File: config.mk
export PLATFORM = ihp-sg13g2
export DESIGN_NAME = data_mem_responder
export DESIGN_NICKNAME = d
export VERILOG_FILES = /design/src/rtl/dmem_pkg.sv /design/src/rtl/dmem_byte_array.sv /design/src/rtl/data_mem_responder.sv
export SDC_FILE = /design/constraint.sdc
export NUM_CORES = 2
export LEC_CHECK = 0
export ABC_CLOCK_PERIOD_IN_PS = 3600
export BUFFER_PORTS_ARGS = -buffer_cell sg13g2_buf_2
export CAP_MARGIN = 20
export CORE_UTILIZATION = 60
export CTS_BUF_LIST = sg13g2_buf_4 sg13g2_buf_8 sg13g2_buf_16
export DETAILED_ROUTE_END_ITERATION = 6
export GPL_TIMING_DRIVEN = 0
export PLACE_DENSITY = 0.85
export SLEW_MARGIN = 20
export SYNTH_ARGS = -nofsm -noshare
export SYNTH_HDL_FRONTEND = slang
export SYNTH_SLANG_ARGS = --single-unit
export TNS_END_PERCENT = 30
File: constraint.sdc
create_clock -name clk -period 3.6 [get_ports clk]
set_input_delay 0.72 -clock clk [delete_from_list [all_inputs] [get_ports clk]]
set_output_delay 0.72 -clock clk [all_outputs]
set_load 0.03 [all_outputs]
File: src/rtl/dmem_pkg.sv
// ============================================================================
// Module      : dmem_pkg
// Description : Shared types and constants for the data-memory responder.
//               Provides the access FSM state encoding, the access-size
//               codes, the wait-state counter width and the helper that
//               turns a size/offset pair into a big-endian lane enable.
// Revision    : 1.0 - initial release
// ============================================================================
`default_nettype none

package dmem_pkg;

    typedef enum logic [1:0] {
        IDLE = 2'd0,
        WAIT = 2'd1,
        DONE = 2'd2
    } dmem_state_e;

    localparam logic SIZE_BYTE = 1'b0;
    localparam logic SIZE_WORD = 1'b1;

    localparam int CNT_W = 4;

    // Lane 3 holds the byte at offset 0 (bits [31:24]); big-endian ordering
    // means a byte at offset N enables lane 3-N.
    function automatic logic [3:0] lane_enable(input logic size, input logic [1:0] offset);
        logic [3:0] en;
        if (size == SIZE_WORD) begin
            en = 4'b1111;
        end else begin
            en = 4'b1000 >> offset;
        end
        return en;
    endfunction

endpackage

`default_nettype wire

File: src/rtl/dmem_byte_array.sv
// ============================================================================
// Module      : dmem_byte_array
// Description : DEPTH-byte storage for the data-memory responder.
//               Four bytes starting at the aligned index are read
//               asynchronously and returned big-endian; writes are
//               synchronous with one enable per byte lane.
// Ports       : clk     - clock
//               idx_i   - byte index; low two bits and bits above the
//                         array size are ignored
//               be_i    - lane enables, [3] = offset 0 ... [0] = offset 3
//               wdata_i - write data, [31:24] = offset 0
//               rdata_o - read data, [31:24] = offset 0
// Revision    : 1.0 - initial release
// ============================================================================
`default_nettype none

module dmem_byte_array #(
    parameter int DEPTH = 256
) (
    input  logic        clk,
    input  logic [7:0]  idx_i,
    input  logic [3:0]  be_i,
    input  logic [31:0] wdata_i,
    output logic [31:0] rdata_o
);

    localparam int AW = $clog2(DEPTH);

    logic [7:0]    mem_q [DEPTH];
    logic [7:0]    base;
    logic [AW-1:0] lane_idx [4];

    // Aligned and wrapped into the array; base+3 can never leave it.
    assign base = idx_i & 8'(DEPTH - 4);

    always_comb begin
        for (int k = 0; k < 4; k++) begin
            lane_idx[k] = base[AW-1:0] + AW'(k);
        end
    end

    always_comb begin
        rdata_o = '0;
        for (int k = 0; k < 4; k++) begin
            rdata_o[31-8*k -: 8] = mem_q[lane_idx[k]];
        end
    end

    always_ff @(posedge clk) begin
        for (int k = 0; k < 4; k++) begin
            if (be_i[3-k]) begin
                mem_q[lane_idx[k]] <= wdata_i[31-8*k -: 8];
            end
        end
    end

endmodule

`default_nettype wire

File: src/rtl/data_mem_responder.sv
// ============================================================================
// Module      : data_mem_responder
// Description : MEM-stage data-memory responder. Accepts a load/store from
//               the EX/MEM register, holds the pipeline with stall while
//               WAIT_CYCLES wait states elapse, then completes in a DONE
//               cycle with done (and rdata_valid for loads). Byte and word
//               accesses, big-endian.
// Option      : DMEM_MISALIGN_CHECK_EN - when defined, word accesses with
//               addr[1:0] != 0 complete with err=1, no write, rdata=0.
//               When undefined, word addresses are forced aligned and err
//               is always 0.
// Ports       : clk, reset (async, active-high)
//               req_en/req_write/req_size/req_addr/req_wdata - request
//               stall       - pipeline hold (combinational)
//               rdata       - load data (registered, holds between loads)
//               rdata_valid - one-cycle load completion pulse
//               done        - one-cycle completion pulse for any access
//               err         - one-cycle misalignment pulse, with done
// Revision    : 1.0 - initial release
// ============================================================================
`default_nettype none

module data_mem_responder
    import dmem_pkg::*;
#(
    parameter int DEPTH       = 256,
    parameter int WAIT_CYCLES = 2
) (
    input  logic        clk,
    input  logic        reset,
    input  logic        req_en,
    input  logic        req_write,
    input  logic        req_size,
    input  logic [7:0]  req_addr,
    input  logic [31:0] req_wdata,
    output logic        stall,
    output logic [31:0] rdata,
    output logic        rdata_valid,
    output logic        done,
    output logic        err
);

    dmem_state_e      state_q;
    logic [CNT_W-1:0] cnt_q;
    logic             wr_q;
    logic             size_q;
    logic [7:0]       addr_q;
    logic [31:0]      wdata_q;
    logic [31:0]      rdata_q;
    logic             rdata_valid_q;
    logic             done_q;
    logic             err_q;

    logic        acc_idle;
    logic        acc_write;
    logic        acc_size;
    logic [7:0]  acc_addr;
    logic        misalign;
    logic        enter_done;
    logic [31:0] arr_rdata;
    logic [31:0] arr_wdata;
    logic [3:0]  arr_be;
    logic [7:0]  load_byte;
    logic [31:0] load_data;

    // With zero wait states DONE is entered straight from IDLE, before the
    // request has been latched, so the access fields come from the inputs.
    assign acc_idle  = (state_q == IDLE);
    assign acc_write = acc_idle ? req_write : wr_q;
    assign acc_size  = acc_idle ? req_size  : size_q;
    assign acc_addr  = acc_idle ? req_addr  : addr_q;

`ifdef DMEM_MISALIGN_CHECK_EN
    assign misalign = (acc_size == SIZE_WORD) && (acc_addr[1:0] != 2'b00);
`else
    assign misalign = 1'b0;
`endif

    assign enter_done = (acc_idle && req_en && (WAIT_CYCLES == 0))
                     || ((state_q == WAIT) && (cnt_q <= CNT_W'(1)));

    dmem_byte_array #(
        .DEPTH (DEPTH)
    ) u_array (
        .clk     (clk),
        .idx_i   (acc_addr),
        .be_i    (arr_be),
        .wdata_i (arr_wdata),
        .rdata_o (arr_rdata)
    );

    always_comb begin
        load_byte = 8'h00;
        case (acc_addr[1:0])
            2'd0:    load_byte = arr_rdata[31:24];
            2'd1:    load_byte = arr_rdata[23:16];
            2'd2:    load_byte = arr_rdata[15:8];
            default: load_byte = arr_rdata[7:0];
        endcase
    end

    assign load_data = misalign                 ? 32'h0     :
                       (acc_size == SIZE_WORD)  ? arr_rdata :
                                                  {24'h0, load_byte};

    // Store commits on the DONE->IDLE edge. err_q blocks misaligned words;
    // the reset term keeps an abandoned store from landing on the same edge.
    assign arr_be    = ((state_q == DONE) && wr_q && !err_q && !reset)
                     ? lane_enable(size_q, addr_q[1:0]) : 4'b0000;
    assign arr_wdata = (size_q == SIZE_WORD) ? wdata_q : {4{wdata_q[7:0]}};

    assign stall = !reset && ((acc_idle && req_en) || (state_q == WAIT));

    always_ff @(posedge clk or posedge reset) begin
        if (reset) begin
            state_q       <= IDLE;
            cnt_q         <= '0;
            wr_q          <= 1'b0;
            size_q        <= SIZE_BYTE;
            addr_q        <= 8'h00;
            wdata_q       <= 32'h0;
            rdata_q       <= 32'h0;
            rdata_valid_q <= 1'b0;
            done_q        <= 1'b0;
            err_q         <= 1'b0;
        end else begin
            rdata_valid_q <= 1'b0;
            done_q        <= 1'b0;
            err_q         <= 1'b0;

            case (state_q)
                IDLE: begin
                    if (req_en) begin
                        wr_q    <= req_write;
                        size_q  <= req_size;
                        addr_q  <= req_addr;
                        wdata_q <= req_wdata;
                        cnt_q   <= CNT_W'(WAIT_CYCLES);
                        state_q <= (WAIT_CYCLES == 0) ? DONE : WAIT;
                    end
                end
                WAIT: begin
                    cnt_q <= cnt_q - CNT_W'(1);
                    if (cnt_q <= CNT_W'(1)) begin
                        state_q <= DONE;
                    end
                end
                DONE: begin
                    // req_en here still belongs to the completing access.
                    state_q <= IDLE;
                end
                default: begin
                    state_q <= IDLE;
                end
            endcase

            if (enter_done) begin
                done_q <= 1'b1;
                err_q  <= misalign;
                if (!acc_write) begin
                    rdata_valid_q <= 1'b1;
                    rdata_q       <= load_data;
                end
            end
        end
    end

    assign rdata       = rdata_q;
    assign rdata_valid = rdata_valid_q;
    assign done        = done_q;
    assign err         = err_q;

endmodule

`default_nettype wire

==> metrics.md <==
| Metric | Value |
|---|---|
| Clock tree buffer depth | `4` |
| CTS tree | `done` |
| CTS sink count | `2,130` |
| Leakage power | `6390 nW` |
| Final slew viol count | `0` |
| CTS Buf Count | `348` |
| Register area share after synthesis | `between 50 and 60%` |
| Total power draw | `about 86 mW` |
| Starting DRC count in detailed routing | `19,600` |
| Site Rows | `roughly 140` |
| Crit end category | `register` |
| DP Area | `197,000 um2` |
| Root Driver | `buf_16` |
| HPWL Detailed | `600,000 um` |
| Initial antenna violation count | `21` |
| I/O pin count | `81` |
| Post-Syn Area | `175,000 um2` |
| Syn_area_per_cell | `about 19 um2` |
| Filler Cell Count | `11,000` |
| Nets | `about 13,000` |
| Setup WS pre-CTS | `-1.63 ns` |
| Slew headroom | `42.1%` |
| Die width | `576 um` |
| Overall Global Routing Usage | `29.1%` |
| Yosys reg bits | `2,130` |
| Via density per instance | `8.06` |
| Critical Path Fanout Max | `8` |
| RSZ-0062 raised after global routing | `yes` |
| Vias in the first global route | `88,200` |
| Initial DRT Pass Iterations | `7` |
| Later-pin clock latency in the skew report | `0.48 ns` |
| Buffers on Ports | `73` |
| Pwr/cell area | `401 nW/um2` |
| Htree depth | `6` |
| Global-route wire length before repair | `993,000 um` |
| Full die area | `about 330,000 um2` |
| Most used cell, CP | `buf_1` |
| Setup violators final | `291` |
| Initial Util | `approximately three fifths` |
| Pins over their fanout limit | `12` |
| WL final | `about 800,000 um` |
| Commonest non-fill, non-tap cell in the layout | `dfrbpq_1` |
| Worst-margin pin slew | `1.45 ns` |
| Largest net degree at the start of global routing | `17` |
| Period minus WS final | `3.82 ns` |
| Fin Clk Skew | `0.0243 ns` |
| Delay-heaviest family, CP | `buffers and inverters` |
| Share of cells above drive strength 1 | `11.9%` |
| CP Data Required Time | `3.90 ns` |
| Worst Hold Class | `register to register` |
| # Taps | `0` |
| Worst-path clk slew | `0.02 ns` |
| Most frequent cells in the layout | `2,130 x dfrbpq_1, 2,048 x tiehi, 1,316 x nand2_1` |
| Final worst slack | `-0.224 ns` |
| Status | `finished, violations left` |
| Crit path largest cell delay | `roughly 0.43 ns` |
| Critical path type | `input pin to register` |
| RD Place Congestion | `0.695` |
| Die H | `576 um` |
| Unique cell type count in the Yosys netlist | `32` |
| Routed vias | `just over 100k` |
| Worst setup SP type | `input pin` |
| Failing checks | `fanout limit, setup timing` |
| WP buf/inv | `12` |
| Crit path DAT | `4.12 ns` |
| Core Area | `approximately 290,000 um2` |
| Peak Freq | `262 MHz` |
| Post-synthesis instance total | `9,245` |
| Worst VDD drop | `roughly 27 mV` |
| Synth Warn # | `1` |
| Fin area | `216,000 um2` |
| Grt ovf | `0` |
| Slowest CP cell | `nand4_1` |
| P&R area growth vs syn | `23.0%` |
| Final period util | `106%` |
| Crit path cell chain | `buf_2 > inv_1 > buf_2 > buf_1 > nand4_1 > buf_1 > buf_2 > buf_1 > nor2_1 > buf_2 > buf_1 > nand2_1 > buf_1 > buf_2 > buf_1 > o21ai_1` |
| Max cap viols | `0` |
| DRC errors left | `0` |
| Avg WL per Cell | `between 60 and 70 um` |
| Antenna Nets Post-Route | `0` |
| Final Hold Fails | `0` |
| Final Core Density | `74.4%` |
==> per-stage QoR <==
step / setup TNS (ns) / hold slack (ns) / instances
3_3_place_gp: -2610.08 / 0.271 / 11400
4_1_cts: 0 / 0.283 / 12500
5_1_grt: -0.104 / 0.287 / 12500
6_report: -18.15 / 0.283 / 12600
2_1_floorplan: 0 / 0.262 / 11300
3_5_place_dp: -331.29 / 0.277 / 12100
==> flip-flops by register name, summed over array words and instances, names as in the netlist <==
name / cells
done: 1
addr_q: 8
size_q: 1
wdata_q: 32
state_q: 2
wr_q: 1
rdata_valid: 1
cnt_q: 4
u_array.mem_q: 2048
rdata: 32
==> synth_stat cells <==
cell / n / area, um2
a21o_1: 23 / 292
a21oi_1: 1036 / 9400
a221oi_1: 19 / 276
a22oi_1: 995 / 10800
and2_1: 42 / 381
and3_1: 5 / 63.5
and4_1: 12 / 174
buf_1: 366 / 2660
buf_16: 9 / 408
buf_2: 437 / 3960
buf_4: 197 / 2860
buf_8: 100 / 2360
dfrbpq_1: 2130 / 104000
inv_1: 31 / 169
mux2_1: 574 / 10400
nand2_1: 1316 / 9550
nand2b_1: 16 / 145
nand3_1: 46 / 417
nand3b_1: 2 / 25.4
nand4_1: 24 / 261
nor2_1: 615 / 4460
nor2b_1: 21 / 191
nor3_1: 43 / 390
nor3_2: 5 / 81.6
nor4_1: 77 / 838
nor4_2: 29 / 631
o21ai_1: 1050 / 9530
or2_1: 6 / 54.4
or3_1: 5 / 63.5
or4_1: 12 / 174
tiehi: 1 / 7.26
tielo: 1 / 7.26
==> metal layers <==
metal / GRT usage, % / vias to the layer above / routed length [um]
Metal5: 5.62 / - / 62600
Metal4: 18.5 / 3589 / 187000
Metal3: 42.8 / 13300 / 295000
Metal2: 51.3 / 45700 / 235000
Metal1: - / 38800 / -
==> area by class of cell <==
| class | instances | area, um2 | share of cell area, % |
|---|---|---|---|
| flip-flops and latches | 2130 | 104000 | 48.4 |
| multi-input cells | 5973 | 58900 | 27.3 |
| clock buffers | 382 | 17300 | 8.03 |
| tie cells | 2049 | 14900 | 6.89 |
| plain buffers | 1109 | 12300 | 5.72 |
| repair buffers | 851 | 7500 | 3.48 |
| diodes | 48 | 261 | 0.121 |
| inverters | 31 | 169 | 0.0782 |
==> worst reg2reg max path: cells and delay by family, from the launching register on <==
kind | cells | stage delay, ns
buffers and inverters | 7 | 1.49
AO/OA/AOI/OAI | 4 | 1.02
AND/OR/NAND/NOR | 3 | 0.77
flip-flops | 1 | 0.20
multiplexers | 1 | 0.19
==> cell families (layout without fill, tap and decap cells) <==
family	count (synthesis)	in the layout	share of synthesized area, %
buffers and inverters	1140	2373	7.08
DFF	2130	2130	59.5
AOI/OAI and AO/OA	3123	3123	17.3
other	2	2097	0.00828
muxes	574	574	5.94
and+or+nand+nor	2276	2276	10.2
==> what timing repair did <==
item / CTS / global route
hold buffers: 0 / 0
setup endpoints to repair: 548 / 228
pin swaps: 28 / 17
setup buffers: 12 / 0
resized for setup: 303 / 71
endpoints found under the hold margin: 0 / 0
==> power by group <==
group / internal [mW] / switching (mW) / total (mW)
sequential: 33.6 / 0.489 / 34.0
clock: 15.4 / 7.87 / 23.3
combinational: 5.29 / 23.7 / 29.0
==> path summary, 6_finish.rpt <==
path | from | to | slack [ns] | cells after the start
worst max-delay path | reset | u_array.mem_q[225][7] | -0.22 | 16
worst min-delay path | u_array.mem_q[245][5] | u_array.mem_q[245][5] | 0.28 | 2
worst max register to register | state_q[0] | rdata[2] | -0.20 | 15
worst min register to register | u_array.mem_q[245][5] | u_array.mem_q[245][5] | 0.28 | 2
max in group asynchronous | reset | rdata[21] | 1.38 | 6
min in group asynchronous | reset | state_q[1] | 0.76 | 3
No activity file was read; power rests on OpenSTA's default activity.
